## src/rtl/fetch_id_queue_pkg.sv

```systemverilog
// Shared types and constants for the IF->ID fetch-group queue.
// A group is four 16-bit slots; slot0 sits in the most significant position.
package fetch_id_queue_pkg;

    localparam int SLOT_W = 16;
    localparam int SLOTS  = 4;
    localparam int GRP_W  = SLOT_W * SLOTS;

    localparam logic [SLOT_W-1:0] NOP_INST = 16'h0000;

    typedef struct packed {
        logic [GRP_W-1:0] inst;
        logic [GRP_W-1:0] pc;
        logic [GRP_W-1:0] recv_pc;
        logic [SLOTS-1:0] pred;
        logic [SLOTS-1:0] slot_vld;
    } fetch_grp_t;

endpackage

```

## src/rtl/fetch_grp_mem.sv

```systemverilog
// Fetch-group storage: one write port, one asynchronous read port, data not reset.
// Write lands on the clock edge; read is combinational from rd_ptr; no flow control here.
module fetch_grp_mem
    import fetch_id_queue_pkg::*;
#(
    parameter int DEPTH = 4,
    parameter int PTR_W = $clog2(DEPTH)
) (
    input  logic             clk,
    input  logic             wr_en,
    input  logic [PTR_W-1:0] wr_ptr,
    input  fetch_grp_t       wr_dat,
    input  logic [PTR_W-1:0] rd_ptr,
    output fetch_grp_t       rd_dat
);

    fetch_grp_t mem [DEPTH];

    always_ff @(posedge clk) begin
        if (wr_en) begin
            mem[wr_ptr] <= wr_dat;
        end
    end

    assign rd_dat = mem[rd_ptr];

endmodule

```

## src/rtl/fetch_id_queue.sv

```systemverilog
// Buffers fetch groups for decode; a push is visible at the head one cycle later, no bypass.
// Backpressure: full_out_to_FE from registered count only; decode stalls via stll_ftch_in_frm_ID.
module fetch_id_queue
    import fetch_id_queue_pkg::*;
#(
    parameter int                DEPTH    = 4,
    parameter logic [SLOT_W-1:0] NOP_INST = fetch_id_queue_pkg::NOP_INST,
    parameter int                PTR_W    = $clog2(DEPTH)
) (
    input  logic             clk,
    input  logic             rst,
    input  logic             grp_vld_in_frm_FE,
    input  logic [63:0]      inst_in_frm_FE,
    input  logic [63:0]      pc_in_frm_FE,
    input  logic [63:0]      recv_pc_in_frm_FE,
    input  logic [3:0]       pred_result_in_frm_FE,
    input  logic [3:0]       slot_vld_in_frm_FE,
    input  logic             stll_ftch_in_frm_ID,
    input  logic             mis_pred_in_frm_ROB,
    output logic             full_out_to_FE,
    output logic             grp_vld_out_to_ID,
    output logic [63:0]      inst_out_to_ID,
    output logic [63:0]      pc_out_to_ID,
    output logic [63:0]      recv_pc_out_to_ID,
    output logic [3:0]       pred_result_out_to_ID,
    output logic [PTR_W:0]   cnt_out
);

    localparam logic [PTR_W:0] DEPTH_CNT = (PTR_W+1)'(DEPTH);

    logic [PTR_W-1:0] wr_ptr;
    logic [PTR_W-1:0] rd_ptr;
    logic [PTR_W:0]   cnt;
    logic             empty;
    logic             push;
    logic             pop;
    fetch_grp_t       wr_grp;
    fetch_grp_t       head_grp;

    assign empty             = (cnt == '0);
    assign full_out_to_FE    = (cnt == DEPTH_CNT);
    assign grp_vld_out_to_ID = ~empty;
    assign cnt_out           = cnt;

    // A mispredict squashes both sides of the handshake in the cycle it is raised.
    assign push = grp_vld_in_frm_FE & ~full_out_to_FE & ~mis_pred_in_frm_ROB;
    assign pop  = grp_vld_out_to_ID & ~stll_ftch_in_frm_ID & ~mis_pred_in_frm_ROB;

    always_comb begin
        wr_grp          = '0;
        wr_grp.inst     = inst_in_frm_FE;
        wr_grp.pc       = pc_in_frm_FE;
        wr_grp.recv_pc  = recv_pc_in_frm_FE;
        wr_grp.pred     = pred_result_in_frm_FE;
        wr_grp.slot_vld = slot_vld_in_frm_FE;
    end

    fetch_grp_mem #(
        .DEPTH (DEPTH),
        .PTR_W (PTR_W)
    ) u_mem (
        .clk    (clk),
        .wr_en  (push),
        .wr_ptr (wr_ptr),
        .wr_dat (wr_grp),
        .rd_ptr (rd_ptr),
        .rd_dat (head_grp)
    );

    always_ff @(posedge clk) begin
        if (rst || mis_pred_in_frm_ROB) begin
            wr_ptr <= '0;
            rd_ptr <= '0;
            cnt    <= '0;
        end else begin
            if (push) begin
                wr_ptr <= wr_ptr + PTR_W'(1);
            end
            if (pop) begin
                rd_ptr <= rd_ptr + PTR_W'(1);
            end
            case ({push, pop})
                2'b10:   cnt <= cnt + (PTR_W+1)'(1);
                2'b01:   cnt <= cnt - (PTR_W+1)'(1);
                default: cnt <= cnt;
            endcase
        end
    end

    // Decode infers slot validity from the opcode, so dead slots must read as NOP.
    always_comb begin
        inst_out_to_ID        = {SLOTS{NOP_INST}};
        pc_out_to_ID          = '0;
        recv_pc_out_to_ID     = '0;
        pred_result_out_to_ID = '0;
        if (!empty) begin
            pc_out_to_ID      = head_grp.pc;
            recv_pc_out_to_ID = head_grp.recv_pc;
            for (int b = 0; b < SLOTS; b++) begin
                if (head_grp.slot_vld[b]) begin
                    inst_out_to_ID[b*SLOT_W +: SLOT_W] = head_grp.inst[b*SLOT_W +: SLOT_W];
                    pred_result_out_to_ID[b]           = head_grp.pred[b];
                end
            end
        end
    end

    assert property (@(posedge clk) disable iff (rst) !(pop && empty));
    assert property (@(posedge clk) disable iff (rst) !(push && full_out_to_FE));
    assert property (@(posedge clk) disable iff (rst) cnt <= DEPTH_CNT);

endmodule

```

## config.mk

```make
export PLATFORM = asap7
export DESIGN_NAME = fetch_id_queue
export DESIGN_NICKNAME = d
export VERILOG_FILES = /design/src/rtl/fetch_id_queue_pkg.sv /design/src/rtl/fetch_grp_mem.sv /design/src/rtl/fetch_id_queue.sv
export SDC_FILE = /design/constraint.sdc
export NUM_CORES = 1
export LEC_CHECK = 0
export ABC_CLOCK_PERIOD_IN_PS = 460
export BUFFER_PORTS_ARGS = -buffer_cell BUFx2_ASAP7_75t_R
export CAP_MARGIN = 5
export CORE_UTILIZATION = 65
export CORNER = TC
export DETAILED_ROUTE_END_ITERATION = 8
export GPL_TIMING_DRIVEN = 0
export HOLD_SLACK_MARGIN = 15.0
export PLACE_DENSITY_LB_ADDON = 0.1
export SKIP_LAST_GASP = 1
export SYNTH_ARGS = -nofsm -noshare
export SYNTH_HDL_FRONTEND = slang
export SYNTH_SLANG_ARGS = --single-unit
```

## constraint.sdc

```tcl
# times in ps, capacitances in fF
create_clock -name clk -period 460 [get_ports clk]
set_clock_uncertainty 5 [all_clocks]
set_input_delay 115 -clock clk [delete_from_list [all_inputs] [get_ports clk]]
set_output_delay 115 -clock clk [all_outputs]
set_load 1 [all_outputs]
```

# After elaboration in Yosys (flattened, before gate mapping)
# Memory sizes are Yosys's and may differ from the RTL's. A register that Yosys moved wholly into a read port is not among the register bits.
# Cells that the tools add are included.
[op_classes]
add_sub_neg = 4
n_reduce_logical = 3
n_mux = 17
n_eq_ne = 3
bitwise = 8
[ops]
columns = ["operator", "n"]
rows = [
  ["64-bit 2-to-1 mux", 3],
  ["16-bit 2-to-1 mux", 4],
  ["1-bit 2-to-1 mux", 6],
  ["3-bit case mux with 2 select lines", 1],
  ["2-bit by 1-bit adder with 2-bit output (second input constant)", 2],
  ["1-bit bitwise AND", 4],
  ["2-bit 2-to-1 mux", 2],
  ["4-bit 2-to-1 mux", 1],
  ["1-bit NOT", 4],
  ["3-bit by 1-bit adder with 3-bit output (second input constant)", 1],
  ["3-bit == test (second input constant)", 1],
  ["3-bit logical NOT", 1],
  ["3-bit by 1-bit subtractor with 3-bit output (second input constant)", 1],
  ["2-bit by 1-bit == test with 1-bit output (second input constant)", 1],
  ["2-bit == test (second input constant)", 1],
  ["2-bit nonzero test", 1],
  ["1-bit logical OR", 1],
]
[totals]
elab_cells = 39
register_bits = 7
n_memories = 1
ram_bits = 800
in_bits = 205
out_inout_bits = 201
[memory_table]
columns = ["memory", "depth", "width", "rd", "rd_clocked_by_memory_dff", "write_ports", "line", "rtl"]
rows = [
  ["u_mem.mem", 4, 200, 1, 1, 1, "fetch_grp_mem.sv:17", "fetch_grp_t mem [DEPTH];"],
]

# Depth between registers and ports, before layout
# Gate-level depths: netlist of run 1.
[depth]
ltp_word = 6
mapped_depth = 9
depth_no_buf = 4

# By module
# From an unflattened synthesis of run 1, not the netlist that was laid out.
[hier_totals]
hier_cells = 4710
area_unflattened_um2 = 575.371
[by_module_without_submodules]
columns = ["module", "area_each_um2", "seq_area_each_um2", "n_inst", "cells_per_inst"]
rows = [
  ["fetch_grp_mem", 548.427, 233.280, 1, 4432],
  ["fetch_id_queue", 26.944, 2.041, 1, 278],
]

# Worst setup path after synthesis of run 1
# OpenSTA, ideal clock, no wires.
[synth_timing]
path_type = "flip-flop to output port"
from = "register (tool-made name)"
to = "output inst_out_to_ID[0]"
t_required_ps = 340.0
stages_incl_launch_ff = 8
setup_slack_ps = 99.2
arrival_time_ps = 240.8
n_path_buf = 4
cell_sequence = "DFFHQNx1 > BUFx3 > BUFx3 > BUFx3 > BUFx2 > NAND2x1 > OA211x2 > OA21x2"
[synth_rtl]
columns = ["item", "line", "rtl"]
rows = [
  ["end, declared", "fetch_id_queue.sv:22", "output logic [63:0] inst_out_to_ID,"],
]

==> metrics.log, run 1 <==
INFO  metric worst_hold_path_type = primary input to flop
INFO  metric htreeDepth = 2
INFO  metric final_weighted_congestion_in_routability_driven_placement = 0.591
INFO  metric ant_nets = 0
INFO  metric startpoint_type = flop
INFO  metric final_area = 637 sq um
INFO  metric grt_pass1_vias = 35.9k
INFO  metric holdBufCountCts = 0
INFO  metric report.power.total = 5.32 mW
INFO  metric status = complete, but fails checks
INFO  metric synth_area = 566 sq um
INFO  metric timing.critical_path.slowest_stage_cell = DFFHQNx1_ASAP7_75t_R
INFO  metric final_nets = 4962
INFO  metric rows = 109
INFO  metric die_height = 31.5 microns
INFO  metric violations = negative setup slack
INFO  metric grt_util_all_layers = 15.7%
INFO  metric critical_path_required = 340 ps
INFO  metric dpl-instance-area = 604 sq um
INFO  metric lkg_pwr = 631 nW
INFO  metric grt_max_degree = 26
INFO  metric wire_length_of_the_first_global_routing_pass = 19800 microns
INFO  metric synth_warnings = 1
INFO  metric die-width = 31.5 microns
INFO  metric syn_inst = 4283
INFO  metric fillers = 4587
INFO  metric critical_path_arrival = 356 ps
INFO  metric die_area = 994 sq um
INFO  metric wl_per_cell = 2.66 microns
INFO  metric power_per_cell_area = 8350 nW/um^2
INFO  metric tightest_slew = 96.4 ps
INFO  metric max_stage_delay = 66 ps
INFO  metric report.final.slew_viol_count = 0
INFO  metric numPortBuffers = 405
INFO  metric timing.final.ws_setup = -15.7 ps
INFO  metric postSynthAreaPerCell = 0.132 sq um
INFO  metric ir_drop = 4170 uV
INFO  metric fraction_of_layout_cells_with_a_size_suffix_above_1 = 32.4%
INFO  metric route.final.wire_length = 13500 microns
INFO  metric drt-pass1-iter-count = 5
INFO  metric timing.critical_path.cells = INVx1 -> BUFx6f -> BUFx6f -> BUFx3 -> OA211x2 -> OA21x2 -> BUFx2
INFO  metric final_hold_viol_count = 0
INFO  metric dr_total_vias = 40.9k
INFO  metric clockRootBuffer = BUFx8_ASAP7_75t_R
INFO  metric finalCritPeriodShare = 103%
INFO  metric timing.critical_path.mode_cell = BUFx6f_ASAP7_75t_R
INFO  metric final.min_clock_period = 476 ps
INFO  metric cts_made_buffers = 43
INFO  metric synth-async-reset-ratio = 0%
INFO  metric timing.critical_path.fanout_max = 10
INFO  metric core-area = 868 sq um
INFO  metric netlist-cell-type-count = 23
INFO  metric insertion_delay = 99 ps
INFO  metric maxCapViolCount = 0
INFO  metric syn_to_final_growth = 12.4%
INFO  metric avgViaCountPerCell = 8.08
INFO  metric antenna_cells_inserted = 0
INFO  metric synth.ff_latch_count = 809
INFO  metric path_clk_slew = 20 ps
INFO  metric ys_seq_area_share = 41.6%
INFO  metric layoutNonFillerInstCount = 5062
INFO  metric start_util = 65.3%
INFO  metric rsz0062_at_grt = true
INFO  metric maximum_achievable_frequency = 2100 MHz
INFO  metric cts.sinks = 809
INFO  metric slew-limit-headroom = 69.9%
INFO  metric fin_hold_ws = 33.7 ps
INFO  metric io-pin-count = 406
INFO  metric cts_buffer_depth = 3
INFO  metric dp_hpwl = 9800 microns
INFO  metric numPlacedInstances = 4961
INFO  metric mappedNetlistNets = 4488
INFO  metric first_iter_violations = 881
INFO  metric overflow = 0
INFO  metric remaining_drc_errors = 0
INFO  metric post-route-util = 73.4%
INFO  metric setup.worst_path.end_class = output pin
INFO  metric setup_viols_final = 196
INFO  metric postSynth.topFlopCell = DFFHQNx1_ASAP7_75t_R
INFO  metric timing.setup.critical_path_class = flop to output pin
INFO  metric cts_tree = built
repair_timing:
action | in CTS | in global routing
endpoints found under the setup margin | 197 | 197
pin swaps | 6 | 1
setup buffers | 12 | 0
resized for setup | 305 | 71
cloned | 3 | 9
hold endpoints to repair | 0 | 0
registers in the layout, summed over array words and instances (netlist names), named ones only:
register / flops
u_mem.mem: 800
cnt_out: 3
rd_ptr: 2
wr_ptr: 2
critical path, delay by kind of cell, from the launching register on:
family                 cells  cell delay, ps
DFF                        1              66
AOI/OAI and AO/OA          2              68
buffers and inverters      5             116
logic make-up (layout without fill, tap and decap cells):
logic type                after synthesis  count (layout)  synth area share (%)
xor gates and xnor gates                2               2                0.0566
buffers and inverters                 830            1335                  10.7
AOI/OAI and AO/OA                    2212            2213                  40.9
and+or+nand+nor                       430             430                  6.67
DFF                                   809             809                  41.6
power breakdown:
group          switching (mW)  internal, mW
sequential              0.254          2.55
combinational           0.410         0.565
clock                   0.731         0.807
path summary, 6_finish.rpt:
check                           from                   end  slack, ps  depth (start not counted)
setup / recovery                flop  recv_pc_out_to_ID[7]        -16                          7
setup reg to reg          cnt_out[1]     u_mem.mem[3][142]        146                          8
hold / removal    inst_in_frm_FE[53]     u_mem.mem[2][189]         34                          2
hold reg to reg     u_mem.mem[2][64]      u_mem.mem[2][64]         62                          2
cell usage in the layout, fill, tap and decap left out, types with 2 or more instances in the layout:
cell type,instances
BUFx12f_ASAP7_75t_R,95
NOR2x1_ASAP7_75t_R,5
BUFx3_ASAP7_75t_R,111
OR3x1_ASAP7_75t_R,3
BUFx6f_ASAP7_75t_R,55
AO21x1_ASAP7_75t_R,800
BUFx24_ASAP7_75t_R,4
AND3x1_ASAP7_75t_R,4
BUFx2_ASAP7_75t_R,569
BUFx16f_ASAP7_75t_R,40
NAND2x2_ASAP7_75t_R,2
INVx5_ASAP7_75t_R,3
BUFx10_ASAP7_75t_R,4
BUFx4f_ASAP7_75t_R,30
INVx1_ASAP7_75t_R,410
DFFHQNx1_ASAP7_75t_R,809
NAND2x1_ASAP7_75t_R,401
AOI21x1_ASAP7_75t_R,800
OA211x2_ASAP7_75t_R,402
INVx3_ASAP7_75t_R,8
AND2x2_ASAP7_75t_R,12
BUFx8_ASAP7_75t_R,5
OA21x2_ASAP7_75t_R,208
stage by stage:
step                      worst slack (ps)  TNS (ps)
after CTS                            -15.2     -2496
after global routing                 -28.7     -4577
after floorplan                       99.2         0
after detailed placement              34.3         0
final                                -15.7     -2042
after global placement                34.5         0
cell usage after synthesis (9+ instances only):
master / count / area share (%)
DFFHQNx1_ASAP7_75t_R: 809 / 42
BUFx12f_ASAP7_75t_R: 57 / 2.6
AOI21x1_ASAP7_75t_R: 800 / 16
INVx1_ASAP7_75t_R: 411 / 3.2
BUFx6f_ASAP7_75t_R: 9 / 0.23
NAND2x1_ASAP7_75t_R: 402 / 6.2
AND2x2_ASAP7_75t_R: 12 / 0.19
AO21x1_ASAP7_75t_R: 800 / 12
BUFx2_ASAP7_75t_R: 310 / 4.0
BUFx3_ASAP7_75t_R: 43 / 0.66
OA21x2_ASAP7_75t_R: 207 / 3.7
OA211x2_ASAP7_75t_R: 402 / 8.3
metal layers:
layer / up-vias / global-route usage [%] / wire [microns] / part of all wire [%]
M7: - / 0 / 0 / 0
M6: 0 / 0 / 0 / 0
M5: 2 / 3.74 / 508 / 3.8
M4: 377 / 3.56 / 1620 / 12
M3: 2632 / 32.6 / 6690 / 50
M2: 22251 / 36.3 / 4640 / 34
M1: 15624 / - / - / -
area by class of cell:
type	count	area [sq um]	area share [%]
plain buffers	419	53.1	8.34
multi-input cells	2645	270	42.4
clock buffers	66	17.5	2.75
inverters	411	18.0	2.83
well taps	273	7.96	1.25
repair buffers	428	33.3	5.23
flip-flops and latches	809	236	37.0
clock inverters	11	0.889	0.140
No activity file was read; power rests on OpenSTA's default activity.
==> inputs of run 2 (changes only) <==
- SYNTH_HIERARCHICAL: default -> 1
- SYNTH_MINIMUM_KEEP_SIZE: default -> 0
==> metrics.log, run 2 <==
INFO  metric status = complete, but fails checks
INFO  metric violations = negative setup slack
INFO  metric fraction_of_layout_cells_with_a_size_suffix_above_1 = 40.5%
INFO  metric crit_buf_inv = 6
INFO  metric final_area = 641 sq um
INFO  metric setup.worst_path.end_class = output pin
INFO  metric ant_nets = 0
INFO  metric insertion_delay = 99 ps
INFO  metric cts.sinks = 807
INFO  metric startpoint_type = flop
INFO  metric mappedNetlistNets = 4915
INFO  metric rows = 109
INFO  metric overflow = 0
INFO  metric layout_common_cells = 807 x DFFHQNx1_ASAP7_75t_R, 638 x BUFx2_ASAP7_75t_R, 612 x INVx1_ASAP7_75t_R
INFO  metric report.final.slew_viol_count = 0
INFO  metric yosys.cell_count.top_type = DFFHQNx1_ASAP7_75t_R
INFO  metric postSynth.topFlopCell = DFFHQNx1_ASAP7_75t_R
INFO  metric timing.critical_path.cells = INVx2 -> BUFx6f -> BUFx12f -> BUFx16f -> BUFx12f -> NAND2x1 -> OA211x2 -> AO21x1 -> AND2x2 -> BUFx2
INFO  metric worst_path_dominant_cell_family = buffers and inverters
INFO  metric sw_frac_of_total = 24.7%
INFO  metric synth.ff_latch_count = 807
INFO  metric timing.critical_path.mode_cell = BUFx12f_ASAP7_75t_R
INFO  metric grt_pass1_vias = 38.6k
INFO  metric cts_tree = built
INFO  metric synth_warnings = 33
INFO  metric htreeDepth = 2
INFO  metric syn_inst = 4710
INFO  metric maximum_achievable_frequency = 1970 MHz
INFO  metric power.sequential.fraction = 52.1%
INFO  metric drt-pass1-iter-count = 5
INFO  metric final_weighted_congestion_in_routability_driven_placement = 0.614
INFO  metric grt_util_all_layers = 16.2%
INFO  metric final.min_clock_period = 508 ps
INFO  metric critical_path_arrival = 388 ps
INFO  metric area_share_of_the_largest_cell_type_after_synthesis = 40.9%
INFO  metric synth.area.top_cells = DFFHQNx1_ASAP7_75t_R 41%, OA21x2_ASAP7_75t_R 11%, NAND2x1_ASAP7_75t_R 6.2%, AO21x1_ASAP7_75t_R 6.1%, INVx1_ASAP7_75t_R 4.7%
INFO  metric route.final.wire_length = 14100 microns
INFO  metric dr_total_vias = 43.5k
INFO  metric lkg_pwr = 676 nW
INFO  metric dpl-instance-area = 613 sq um
INFO  metric rsz0062_at_grt = true
INFO  metric cell_internal_pwr = 3.73 mW
INFO  metric largest_reg_flops = 800
INFO  metric comb_power_share = 17.1%
INFO  metric cts_buffer_depth = 3
INFO  metric cts_made_buffers = 44
INFO  metric final_nets = 5394
INFO  metric finalCritPeriodShare = 110%
INFO  metric dp_hpwl = 9800 microns
INFO  metric synth-async-reset-ratio = 0%
INFO  metric switching_power = 1.23 mW
INFO  metric max_stage_delay = 53 ps
INFO  metric remaining_drc_errors = 0
INFO  metric die_height = 31.8 microns
INFO  metric ir_drop = 5060 uV
INFO  metric setup_viols_final = 196
INFO  metric worst_hold_path_type = primary input to flop
INFO  metric first_iter_violations = 1196
INFO  metric slew-limit-headroom = 75.1%
INFO  metric wl_per_cell = 2.57 microns
INFO  metric power_per_cell_area = 7730 nW/um^2
INFO  metric io-pin-count = 406
INFO  metric clockPowerShare = 30.8%
INFO  metric die-width = 31.8 microns
INFO  metric synth_common_cells = 807 x DFFHQNx1_ASAP7_75t_R, 613 x INVx1_ASAP7_75t_R, 602 x OA21x2_ASAP7_75t_R
INFO  metric critical_path_required = 340 ps
INFO  metric numPortBuffers = 404
INFO  metric avgViaCountPerCell = 7.92
INFO  metric timing.critical_path.fanout_max = 13
INFO  metric timing.critical_path.slowest_stage_cell = DFFHQNx1_ASAP7_75t_R
INFO  metric holdBufCountCts = 0
INFO  metric path_clk_slew = 17 ps
INFO  metric start_util = 65.8%
INFO  metric grt_max_degree = 27
INFO  metric totalNegativeSetupSlack = -7680 ps
INFO  metric ys_seq_area_share = 40.9%
INFO  metric clockRootBuffer = BUFx8_ASAP7_75t_R
INFO  metric mostFrequentLayoutCell = DFFHQNx1_ASAP7_75t_R
INFO  metric netlist-cell-type-count = 28
INFO  metric synth_area = 575 sq um
INFO  metric postSynthAreaPerCell = 0.122 sq um
INFO  metric max_flop_register = u_mem/mem
INFO  metric die_area = 1010 sq um
INFO  metric maxCapViolCount = 0
INFO  metric tightest_slew = 79.8 ps
INFO  metric synth_top_area_cell = DFFHQNx1_ASAP7_75t_R
INFO  metric timing.setup.critical_path_class = flop to output pin
INFO  metric core-area = 874 sq um
INFO  metric final_hold_viol_count = 0
INFO  metric syn_to_final_growth = 11.5%
INFO  metric antenna_cells_inserted = 0
INFO  metric timing.final.ws_setup = -47.9 ps
INFO  metric wire_length_of_the_first_global_routing_pass = 20900 microns
-- run 2: stage by stage --
step | util [%] | setup slack (ps) | instances | hold WS [ps] | power [mW]
after detailed placement | 70.1 | -22.4 | 5387 | 60.0 | 3.47
after CTS | 73.1 | -47.5 | 5485 | 31.0 | 4.95
after floorplan | - | 56.1 | 4710 | 58.6 | 3.31
after global placement | 70.1 | -24.9 | 5387 | 59.8 | 3.46
after global routing | 73.4 | -62.7 | 5495 | 29.9 | 5.05
final | 73.4 | -47.9 | 5495 | 37.6 | 4.96
-- run 2: tightest hold or removal path, stage by stage --
cell and delay (ps):
BUFx6f_ASAP7_75t_R 15, OAI21x1_ASAP7_75t_R 8, AND3x1_ASAP7_75t_R 15
-- run 2: cells by family (layout without fill, tap and decap cells) --
logic type	count (synthesis)	count (layout)	share of synthesized area [%]
buf+inv	1068	1580	11.8
xor+xnor	3	3	0.0862
flops	807	807	40.9
simple gates	1422	1422	22.7
compound gates	1410	1410	24.5
-- run 2: power groups by stage --
stage / registers [mW] / clock network (mW) / logic (mW)
after floorplan: 2.64 / 0 / 0.666
after global placement: 2.65 / 0 / 0.814
after detailed placement: 2.65 / 0 / 0.819
after CTS: 2.59 / 1.52 / 0.842
after global routing: 2.59 / 1.58 / 0.885
final: 2.58 / 1.53 / 0.851
-- run 2: layout make-up --
| class | count | area (sq um) |
|---|---|---|
| Clock inverter | 11 | 1.34 |
| Sequential cell | 807 | 235 |
| Multi-Input combinational cell | 2835 | 272 |
| Tap cell | 273 | 7.96 |
| Inverter | 614 | 26.9 |
| Clock buffer | 68 | 17.1 |
| Buffer | 453 | 46.4 |
| Timing Repair Buffer | 434 | 34.1 |
| Fill cell | 4658 | 233 |
-- run 2: repair_timing --
action | in CTS | in global routing
setup buffers | 13 | 6
cloned | 7 | 4
endpoints found under the setup margin | 196 | 196
resized for setup | 154 | 30
-- run 2: routing by layer --
layer / share of wire, % / routed length, microns / vias to the layer above / track usage [%]
M1: - / - / 16747 / -
M2: 37 / 5160 / 22945 / 39.6
M3: 46 / 6450 / 3396 / 31.3
M4: 14 / 1960 / 399 / 4.70
M5: 3.9 / 550 / 6 / 3.90
M6: 0.014 / 2 / 2 / 0
M7: 0.035 / 5 / - / 0.0498
-- run 2: worst paths after layout --
kind	slack, ps	endpoint	cells after the start	startpoint
hold / removal	38	rd_ptr[0]	3	stll_ftch_in_frm_ID
setup / recovery	-48	recv_pc_out_to_ID[5]	10	rd_ptr[1]
setup reg to reg	94	u_mem/mem[0][34]	9	cnt_out[0]
hold reg to reg	60	u_mem/mem[1][109]	2	u_mem/mem[1][109]
